$ cat src/rtl/btn_conditioner.sv
// Debounced front end for an active-low pushbutton: two-flop synchroniser,
// Moore debounce FSM, and single-cycle press/release/long/repeat event pulses.
module btn_conditioner #(
  parameter int DEBOUNCE_CYCLES = 480000,
  parameter int LONG_CYCLES     = 12000000,
  parameter int REPEAT_CYCLES   = 2400000
) (
  input  logic clk,
  input  logic rst_btn,
  input  logic btn,
  output logic btn_level,
  output logic press_pulse,
  output logic release_pulse,
  output logic long_press,
  output logic repeat_pulse
);

  typedef enum logic [2:0] {
    S_IDLE         = 3'd0,
    S_PRESS_WAIT   = 3'd1,
    S_HELD         = 3'd2,
    S_REPEAT       = 3'd3,
    S_RELEASE_WAIT = 3'd4
  } state_t;

  localparam logic [23:0] DEB_LAST  = 24'(DEBOUNCE_CYCLES - 1);
  localparam logic [23:0] LONG_LAST = 24'(LONG_CYCLES - 1);
  localparam logic [23:0] REP_LAST  = 24'(REPEAT_CYCLES - 1);

  logic        sync1_q, sync2_q;
  logic        pressed_s;
  state_t      state_q, state_d;
  logic [23:0] cnt_q, cnt_d;
  logic        long_seen_q, long_seen_d;
  logic        btn_level_q, btn_level_d;
  logic        press_q, press_d;
  logic        release_q, release_d;
  logic        long_q, long_d;
  logic        repeat_q, repeat_d;

  // Both synchroniser stages reset to the released level so reset never
  // looks like a press edge.
  assign pressed_s = ~sync2_q;

  always_comb begin
    state_d     = state_q;
    cnt_d       = cnt_q + 24'd1;
    long_seen_d = long_seen_q;
    press_d     = 1'b0;
    release_d   = 1'b0;
    long_d      = 1'b0;
    repeat_d    = 1'b0;

    case (state_q)
      S_IDLE: begin
        // The count is meaningless while idle; parking it at 0 keeps it from wrapping.
        cnt_d       = 24'd0;
        long_seen_d = 1'b0;
        if (pressed_s) begin
          state_d = S_PRESS_WAIT;
        end
      end

      S_PRESS_WAIT: begin
        if (!pressed_s) begin
          state_d = S_IDLE;
          cnt_d   = 24'd0;
        end else if (cnt_q == DEB_LAST) begin
          state_d = S_HELD;
          press_d = 1'b1;
          cnt_d   = 24'd0;
        end
      end

      S_HELD: begin
        if (!pressed_s) begin
          state_d = S_RELEASE_WAIT;
          cnt_d   = 24'd0;
        end else if (cnt_q == LONG_LAST) begin
          state_d     = S_REPEAT;
          long_d      = 1'b1;
          long_seen_d = 1'b1;
          cnt_d       = 24'd0;
        end
      end

      S_REPEAT: begin
        if (!pressed_s) begin
          state_d = S_RELEASE_WAIT;
          cnt_d   = 24'd0;
        end else if (cnt_q == REP_LAST) begin
          repeat_d = 1'b1;
          cnt_d    = 24'd0;
        end
      end

      S_RELEASE_WAIT: begin
        // A release bounce resumes the hold phase from a fresh interval.
        if (pressed_s) begin
          state_d = long_seen_q ? S_REPEAT : S_HELD;
          cnt_d   = 24'd0;
        end else if (cnt_q == DEB_LAST) begin
          state_d   = S_IDLE;
          release_d = 1'b1;
          cnt_d     = 24'd0;
        end
      end

      default: begin
        state_d     = S_IDLE;
        cnt_d       = 24'd0;
        long_seen_d = 1'b0;
      end
    endcase

    btn_level_d = (state_d == S_HELD) || (state_d == S_REPEAT) ||
                  (state_d == S_RELEASE_WAIT);
  end

  always_ff @(posedge clk or negedge rst_btn) begin
    if (!rst_btn) begin
      sync1_q     <= 1'b1;
      sync2_q     <= 1'b1;
      state_q     <= S_IDLE;
      cnt_q       <= 24'd0;
      long_seen_q <= 1'b0;
      btn_level_q <= 1'b0;
      press_q     <= 1'b0;
      release_q   <= 1'b0;
      long_q      <= 1'b0;
      repeat_q    <= 1'b0;
    end else begin
      sync1_q     <= btn;
      sync2_q     <= sync1_q;
      state_q     <= state_d;
      cnt_q       <= cnt_d;
      long_seen_q <= long_seen_d;
      btn_level_q <= btn_level_d;
      press_q     <= press_d;
      release_q   <= release_d;
      long_q      <= long_d;
      repeat_q    <= repeat_d;
    end
  end

  assign btn_level     = btn_level_q;
  assign press_pulse   = press_q;
  assign release_pulse = release_q;
  assign long_press    = long_q;
  assign repeat_pulse  = repeat_q;

endmodule
$ cat config.mk
export PLATFORM = ihp-sg13g2
export DESIGN_NAME = btn_conditioner
export DESIGN_NICKNAME = d
export VERILOG_FILES = /design/src/rtl/btn_conditioner.sv
export SDC_FILE = /design/constraint.sdc
export NUM_CORES = 1
export LEC_CHECK = 0
export BUFFER_PORTS_ARGS = -buffer_cell sg13g2_buf_2
export CAP_MARGIN = 0
export CORE_ASPECT_RATIO = 1.4
export CORE_MARGIN = 20
export CORE_UTILIZATION = 59
export CTS_CLUSTER_DIAMETER = 120
export CTS_CLUSTER_SIZE = 7
export DETAILED_ROUTE_END_ITERATION = 8
export GPL_TIMING_DRIVEN = 0
export PLACE_DENSITY = 0.88
export SYNTH_ARGS = -nofsm -noshare
export SYNTH_HDL_FRONTEND = slang
export SYNTH_SLANG_ARGS = --single-unit
$ cat constraint.sdc
create_clock -name clk -period 3.75 [get_ports clk]
set_clock_uncertainty 0.05 [all_clocks]
set_input_delay 0.75 -clock clk [delete_from_list [all_inputs] [get_ports clk]]
set_output_delay 0.75 -clock clk [all_outputs]
set_load 0.02 [all_outputs]
==> metrics, run 1 <==
die footprint=13290 um2; CP Data Arrival Time=1.83 ns; placed wire-length estimate=4.080 mm; hold buffers post-CTS=0; Routed Antenna Nets=0; initial antenna violation count=0; crit path kind=flip-flop to flip-flop; Clk pwr share=0.252; post-synth top area cell=dfrbpq_1; Buf/Inv on CP=4; Top delay family on crit path=simple AND/OR/NAND/NOR gates; hold crit path type=flip-flop to flip-flop; 1st-iter DRT viols=172; count leader, synth=dfrbpq_1; share of cells above drive strength 1=0.09211; clock sink count=35; Post-synth top flop=dfrbpq_1; Site Rows=22; WP data required=3.79 ns; first-pass GRT wire length=8.654 mm; combinational share of power=0.021; Wirelength per Cell=23.33 um; CTS Buf Count=9; cell internal pwr=601.4 uW; die width=103.3 um; synthesized flop and latch total=35; routed vias/inst=6.768; sequential element share of the synthesized area=0.5178; crit path cell chain=buf_4 > buf_1 > nand4_1 > nor3_1 > nand3_1 > buf_2 > buf_1 > a221oi_1 > nor2_1; worst-margin pin slew=0.3343 ns; Finished Core Util=0.6895; XOR/XNOR Fraction of Synth Area=0.1008; fin crit share=0.4767; dpl cell area=3447 um2; simple logic cell fraction of the synthesized area=0.3014; Reg area=1715 um2; status=completed; Leakage=119.8 nW; grt total ovfl=0; Sw Share=0.1383; Vert. Die Dim=128.6 um; Post-Synthesis Cells=197; fill count=237; Vias=1543; setup TNS=0 ns; fraction of power consumed by sequential logic=0.727; largest family of logic cells by synthesized area=simple AND/OR/NAND/NOR gates; footprint of the multi-input gates=1497 um2; max-fanout violation count=0; pre-CTS setup slack=2.042 ns; share of the synthesized area in the top cell type=0.5178; largest fanout on the critical path=8; Avg Inst Size Synth=16.81 um2; Compound-Gate Fraction of Synth Area=0.04985; CP max stage delay=0.33 ns; mux contribution to synthesized area=0; final setup vio count=0; most used cell, CP=buf_1; gr usage total=0.06071; Antenna diodes=0; hold_ws=0.1463 ns; Crit. End Element=flip-flop; Post-Route WL=5.319 mm; H-Tree Level Count=3; tap cells=0; number of global-route vias before repair=1413; design area=3605 um2; I/O Pins=8; Mapped Area=3311 um2; core area=5229 um2; CTS tree=built; area grow syn2layout=8.877%; final worst-path setup slack=1.962 ns; starting density of the core=0.6332; max-slew violations=0; Achievable Freq=559.4 MHz; GP Congestion=0.4711; P_sw=96.50 uW; Clock Latency Late Sink=0.22 ns; Post-layout nets=228; Power Density=193.6 nW/um2; Clock Pin Slew Worst Setup and Hold Paths=0.04 ns; Yosys cell types=28; relative slew slack=0.8667; largest net degree at the start of global routing=9; Post-CTS Resized=0; Final Critical Period=1.788 ns; port buffer count=7; Fin. Hold Viols=0; critical path startpoint category=flip-flop; Root Driver=buf_4; Synth warnings=1; Residual DRC=0; RSZ-0062 raised after global routing=false; Area contributors post-synth=dfrbpq_1 52%, nor2_1 6.8%, xnor2_1 5.3%; Max Cap Viol=0; drt pass-1 iters=4; Setup Buffers After CTS=0; Post-Syn Nets=200; maximum root-to-sink buffer count=2; CP max-delay cell=a221oi_1; Synth top cells by count=35 x dfrbpq_1, 31 x nor2_1, 12 x nand3_1, 12 x nand4_1, 12 x xnor2_1; VDD IR max=0.001093 V
## registers in the layout, indices dropped and copies added, names as in the netlist
name / cells
state_q: 3
cnt_q: 24
sync1_q: 1
long_seen_q: 1
repeat_pulse: 1
sync2_q: 1
press_pulse: 1
release_pulse: 1
btn_level: 1
long_press: 1
## final timing paths
path / endpoint / cells past startpoint / slack [ns] / start
min in group asynchronous: state_q[1] / 2 / 0.81 / rst_btn
worst max-delay path: cnt_q[9] / 9 / 1.96 / cnt_q[9]
max in group asynchronous: sync1_q / 4 / 2.31 / rst_btn
worst min-delay path: sync2_q / 0 / 0.15 / sync1_q
worst max register to register: cnt_q[9] / 9 / 1.96 / cnt_q[9]
worst min register to register: sync2_q / 0 / 0.15 / sync1_q
## through the flow
stage          power (mW)  cells
2_1_floorplan      0.5192    197
3_3_place_gp       0.5254    204
3_5_place_dp       0.5281    214
4_1_cts            0.7021    228
5_1_grt            0.7178    228
6_report           0.6980    228
## kinds of logic (layout without fill, tap and decap cells)
kind of cell,Yosys count,after routing
simple gates,109,109
xor+xnor,23,23
compound gates,15,15
buf+inv,15,46
flops,35,35
## worst reg2reg max path, stage by stage, from the launching register on
cell and delay, ns:
dfrbpq_1 0.18, buf_4 0.09, buf_1 0.15, nand4_1 0.19, nor3_1 0.19, nand3_1 0.13, buf_2 0.11, buf_1 0.14
a221oi_1 0.33, nor2_1 0.10
## power by group through the flow
stage                     Combinational, mW  Sequential (mW)  Clock, mW
final                                0.0148            0.507      0.176
after global routing                 0.0169            0.507      0.194
after CTS                            0.0150            0.507      0.180
after detailed placement             0.0150            0.513          0
after global placement               0.0126            0.513          0
after floorplan                     0.00623            0.513          0
## area by class of cell
type                       instances  share of cell area
clock buffer                       9             0.03624
buffer                             5             0.01258
inverter                          10             0.01510
multi-input combinational        147              0.4152
clock inverter                     5            0.007549
sequential                        35              0.4756
timing repair buffer              17             0.03775
## metal layers
metal | global-route usage | routed length [um] | vias to the layer above
Metal1 | - | - | 769
Metal2 | 0.1817 | 2850 | 682
Metal3 | 0.07623 | 1936 | 92
Metal4 | 0.001517 | 533 | 0
Metal5 | 0 | 0 | -
## cell usage in the layout, fill, tap and decap left out
cell / Yosys / final
a221oi_1: 4 / 4
buf_4: 1 / 10
or3_1: 1 / 1
and2_1: 8 / 8
nand3_1: 12 / 12
a22oi_1: 1 / 1
nor3_1: 5 / 5
nand2b_1: 4 / 4
a21oi_1: 4 / 4
and3_1: 2 / 2
nand2_1: 11 / 11
o21ai_1: 5 / 5
xor2_1: 11 / 11
buf_1: 3 / 13
dfrbpq_1: 35 / 35
and2_2: 1 / 1
nor4_2: 1 / 1
xnor2_1: 12 / 12
nand4_1: 12 / 12
and4_1: 4 / 4
buf_2: 1 / 8
inv_1: 10 / 15
or2_1: 4 / 4
nor2b_1: 6 / 6
a21oi_2: 1 / 1
nor4_1: 6 / 6
or4_1: 1 / 1
nor2_1: 31 / 31
Power figures use the tool's default switching activity.
==> run 2, diff against run 1 <==
Clock period 3.75 ns to 1.8 ns, I/O delays scaled along.
==> metrics, run 2 (synthesis results as in run 1) <==
placed insts=214 (unchanged); Site Rows=22 (unchanged); Routed Antenna Nets=0 (unchanged); gr usage total=0.06071 (unchanged); Wirelength per Cell=23.55 um (was 23.33 um); core area=5229 um2 (unchanged); I/O Pins=8 (unchanged); routed vias/inst=6.713 (was 6.768); Clock Latency Late Sink=0.22 ns (about the same); 1st-iter DRT viols=144 (was 172); Top reg by flops=cnt_q (unchanged); Achievable Freq=586.0 MHz (was 559.4 MHz); H-Tree Level Count=3 (unchanged); grt total ovfl=0 (unchanged); worst-margin pin slew=0.2943 ns (was 0.3343 ns); CP Data Arrival Time=1.77 ns (was 1.83 ns); Final Critical Period=1.706 ns (was 1.788 ns); DRT Metal2 WL=3.023 mm (was 2.850 mm); die width=103.3 um (unchanged); clock sink count=35 (unchanged); maximum root-to-sink buffer count=2 (unchanged); Crit. path cell count=10 (was 9); Largest register FFs=24 (unchanged); Vias=1544 (was 1543); footprint of the multi-input gates=1497 um2 (unchanged); status=completed (unchanged); placed wire-length estimate=4.080 mm (unchanged); hold crit path type=flip-flop to flip-flop (unchanged); crit path kind=flip-flop to flip-flop (unchanged); CP max-delay cell=nand4_1 (was a221oi_1); worst hold path cell count=0 (unchanged); Residual DRC=0 (unchanged); Vert. Die Dim=128.6 um (unchanged); number of global-route vias before repair=1413 (unchanged); tap cells=0 (unchanged); Top delay family on crit path=buffers and inverters (was simple AND/OR/NAND/NOR gates); Max Cap Viol=0 (unchanged); Setup Buffers After CTS=0 (unchanged); port buffer count=7 (unchanged); VDD IR max=0.002206 V (was 0.001093 V); hold_ws=0.1464 ns (was 0.1463 ns); Fin. Hold Viols=0 (unchanged); Root Driver=buf_4 (unchanged); most common cell after layout, fill and taps aside=dfrbpq_1 (unchanged); drt pass-1 iters=4 (unchanged); Post-Route WL=5.416 mm (was 5.319 mm); Antenna diodes=0 (unchanged); Reg area=1715 um2 (unchanged); Clock Pin Slew Worst Setup and Hold Paths=0.04 ns (about the same); most frequent cells in the layout=35 x dfrbpq_1, 31 x nor2_1, 15 x inv_1 (unchanged); initial antenna violation count=0 (unchanged); relative slew slack=0.8826 (was 0.8667); starting density of the core=0.6332 (unchanged); first-pass GRT wire length=8.654 mm (unchanged); share of cells above drive strength 1=0.1000 (was 0.09211); fin crit share=0.9481 (was 0.4767); CP max stage delay=0.19 ns (was 0.33 ns); WP data required=1.86 ns (was 3.79 ns); Buf/Inv on CP=5 (was 4); fill count=235 (was 237); GP Congestion=0.4711 (unchanged); Final Non-Filler Cells=230 (was 228); max-fanout violation count=0 (unchanged); crit path cell chain=buf_4 > buf_1 > nand4_1 > nor3_1 > nand3_1 > buf_2 > buf_1 > a221oi_1 > buf_2 > nor2_1 (was buf_4 > buf_1 > nand4_1 > nor3_1 > nand3_1 > buf_2 > buf_1 > a221oi_1 > nor2_1); hold buffers post-CTS=0 (unchanged); Post-layout nets=230 (was 228); Post-CTS Resized=0 (unchanged); Metal4 WL=411 um (was 533 um); Crit. End Element=flip-flop (unchanged); Power Density=402.5 nW/um2 (was 193.6 nW/um2); worst reg2reg path depth=10 (was 9); max-slew violations=0 (unchanged); largest fanout on the critical path=8 (unchanged); setup TNS=0 ns (unchanged); final setup vio count=0 (unchanged); CTS tree=built (unchanged); largest registers=cnt_q (24), state_q (3) (unchanged); Leakage=119.4 nW (was 119.8 nW); largest net degree at the start of global routing=9 (unchanged); area grow syn2layout=9.425% (was 8.877%); RSZ-0062 raised after global routing=false (unchanged); Metal3 routed WL=1.981 mm (was 1.936 mm); die footprint=13290 um2 (unchanged); critical path startpoint category=flip-flop (unchanged); CTS Buf Count=9 (unchanged)
[run 2: cell types whose count changed in the layout (fill, tap and decap cells not counted)]
| cell | before | now |
|---|---|---|
| buf_2 | 8 | 10 |
[run 2: area by class of cell]
cell class,instances,area share
Clock inverter,5,0.007511
Clock buffer,9,0.03605
Multi-Input combinational cell,147,0.4131
Buffer,5,0.01252
Inverter,10,0.01502
Sequential cell,35,0.4732
Timing Repair Buffer,19,0.04256
[run 2: path summary, 6_finish.rpt]
check / endpoint / slack, ns / from
max: cnt_q[9] / 0.09 / cnt_q[9]
min: sync2_q / 0.15 / sync1_q
max in group asynchronous: sync1_q / 0.76 / rst_btn
max reg2reg: cnt_q[9] / 0.09 / cnt_q[9]
min reg2reg: sync2_q / 0.15 / sync1_q
min in group asynchronous: state_q[1] / 0.41 / rst_btn
[run 2: report_power, final]
part	internal, mW	switching [mW]	total (mW)
clock	0.191	0.178	0.369
combinational	0.0101	0.0224	0.0325
sequential	1.05	0.00439	1.06
[run 2: layer usage]
metal   vias to the layer above  part of all wire  GRT usage
Metal5                        -                 0          0
Metal4                        0             0.076   0.001517
Metal3                       80              0.37    0.07623
Metal2                      691              0.56     0.1817
Metal1                      773                 -          -
[run 2: through the flow]
step,utilization,area [um2],power (mW),setup slack [ns]
finish,0.6929,3623,1.459,0.09351
global route,0.6929,3623,1.497,0.02614
CTS,0.6895,3605,1.463,0.03571
detailed placement,0.6593,3447,1.100,0.09228
global placement,0.6454,3375,1.095,0.2597
floorplan,-,3311,1.082,0.5378
[run 2: worst register-to-register path: stages (launching register included)]
cell and delay (ns):
dfrbpq_1 0.18, buf_4 0.09, buf_1 0.15, nand4_1 0.19, nor3_1 0.19, nand3_1 0.13, buf_2 0.11, buf_1 0.14
a221oi_1 0.18, buf_2 0.14, nor2_1 0.05
==> run 3, diff against run 2 <==
Settings changed: CORE_MARGIN 20 to 24.
==> metrics, run 3 (synthesis results as in run 1) <==
status=completed (unchanged); Clock Latency Late Sink=0.22 ns (about the same); die width=111.3 um (was 103.3 um); WP data required=1.86 ns (about the same); hold path start=sync1_q (unchanged); Clock Pin Slew Worst Setup and Hold Paths=0.04 ns (about the same); Buf/Inv on CP=5 (unchanged); first-pass GRT wire length=8.359 mm (was 8.654 mm); Vert. Die Dim=136.6 um (was 128.6 um); CP Data Arrival Time=1.71 ns (was 1.77 ns); Leakage=117.6 nW (was 119.4 nW); RSZ-0062 raised after global routing=false (unchanged); max-fanout violation count=0 (unchanged); design area=3614 um2 (was 3623 um2); area grow syn2layout=9.151% (was 9.425%); crit path kind=flip-flop to flip-flop (unchanged); Top delay family on crit path=buffers and inverters (unchanged); maximum root-to-sink buffer count=2 (unchanged); final setup vio count=0 (unchanged); Routed Antenna Nets=0 (unchanged); Vias=1504 (was 1544); relative slew slack=0.8831 (was 0.8826); hold crit path type=flip-flop to flip-flop (unchanged); Residual DRC=0 (unchanged); starting density of the core=0.6332 (unchanged); H-Tree Level Count=3 (unchanged); Crit. End Element=flip-flop (unchanged); RR Endpoint=cnt_q[8] (was cnt_q[9]); GP Congestion=0.4800 (was 0.4711); Power Density=400.4 nW/um2 (was 402.5 nW/um2); CTS Buf Count=9 (unchanged); crit path cell chain=buf_4 > buf_1 > nand4_1 > nor3_1 > nand3_1 > buf_2 > buf_1 > a221oi_1 > buf_2 > nor2_1 (unchanged); worst reg2reg path depth=10 (unchanged); most common cell after layout, fill and taps aside=dfrbpq_1 (unchanged); Reg2Reg Setup Slack=0.15 ns (was 0.09 ns); Site Rows=22 (unchanged); dpl cell area=3447 um2 (unchanged); routed vias/inst=6.568 (was 6.713); fin crit share=0.9178 (was 0.9481); worst hold path cell count=0 (unchanged); Fin. Hold Viols=0 (unchanged); 1st-iter DRT viols=91 (was 144); gr usage total=0.05048 (was 0.06071); clock sink count=35 (unchanged); hold endpoint=sync2_q (unchanged); CTS tree=built (unchanged); footprint of the multi-input gates=1497 um2 (unchanged); Post-layout nets=229 (was 230); CP max-delay cell=nor3_1 (was nand4_1); worst r2r src=cnt_q[9] (unchanged); largest fanout on the critical path=8 (unchanged); tap cells=0 (unchanged); hold_ws=0.1478 ns (was 0.1464 ns); Root Driver=buf_4 (unchanged); grt total ovfl=0 (unchanged); Final Critical Period=1.652 ns (was 1.706 ns); Finished Core Util=0.6912 (was 0.6929); setup TNS=0 ns (unchanged); placed wire-length estimate=4.056 mm (was 4.080 mm); Reg area=1715 um2 (unchanged); most frequent cells in the layout=35 x dfrbpq_1, 31 x nor2_1, 15 x inv_1 (unchanged); share of cells above drive strength 1=0.09607 (was 0.1000); I/O Pins=8 (unchanged); max-slew violations=0 (unchanged); Largest register FFs=24 (unchanged); die footprint=15210 um2 (was 13290 um2); Max Cap Viol=0 (unchanged); worst-margin pin slew=0.2931 ns (was 0.2943 ns); Antenna diodes=0 (unchanged); CP max stage delay=0.19 ns (about the same); core area=5229 um2 (unchanged); number of global-route vias before repair=1411 (was 1413); largest registers=cnt_q (24), state_q (3) (unchanged); Wirelength per Cell=22.10 um (was 23.55 um); Post-Route WL=5.062 mm (was 5.416 mm); Achievable Freq=605.3 MHz (was 586.0 MHz); drt pass-1 iters=4 (unchanged); critical path startpoint category=flip-flop (unchanged); Post-CTS Resized=0 (unchanged); VDD IR max=0.003575 V (was 0.002206 V); Top reg by flops=cnt_q (unchanged); initial antenna violation count=0 (unchanged); fill count=239 (was 235); largest net degree at the start of global routing=9 (unchanged); port buffer count=7 (unchanged)
[run 3: layout make-up]
cell class	count	area share
flip-flops and latches	35	0.4744
multi-input cells	147	0.4142
repair buffers	18	0.04016
clock buffers	9	0.03614
inverters	10	0.01506
plain buffers	5	0.01255
clock inverters	5	0.007530
[run 3: timing repair]
action / in CTS / in global routing
hold buffers: 0 / 0
hold endpoints to repair: 0 / 0
endpoints found under the setup margin: 0 / 4
setup buffers: 0 / 1
[run 3: power by group]
group / switching [mW] / internal (mW)
Sequential: 0.00430 / 1.05
Combinational: 0.0220 / 0.00949
Clock: 0.167 / 0.191
[run 3: per-layer routing]
metal / wire length, um / global-route usage
Metal2: 2726 / 0.1398
Metal4: 413 / 0.004529
Metal3: 1916 / 0.06833
Metal5: 6 / 0
[run 3: worst max path at each step]
stage	start	end	slack, ns	depth (start not counted)
6_report	cnt_q[9]	cnt_q[8]	0.15	10
5_1_grt	cnt_q[9]	cnt_q[17]	0.02	9
4_1_cts	cnt_q[9]	cnt_q[8]	0.07	9
3_5_place_dp	cnt_q[9]	cnt_q[9]	0.08	9
3_3_place_gp	cnt_q[0]	cnt_q[8]	0.26	5
2_1_floorplan	cnt_q[1]	cnt_q[12]	0.54	5
[run 3: per-stage QoR]
step	power, mW	cells	setup WS (ns)
global route	1.496	229	0.02125
global placement	1.095	204	0.2599
CTS	1.457	228	0.06530
detailed placement	1.100	214	0.08115
finish	1.447	229	0.1480
floorplan	1.082	197	0.5378
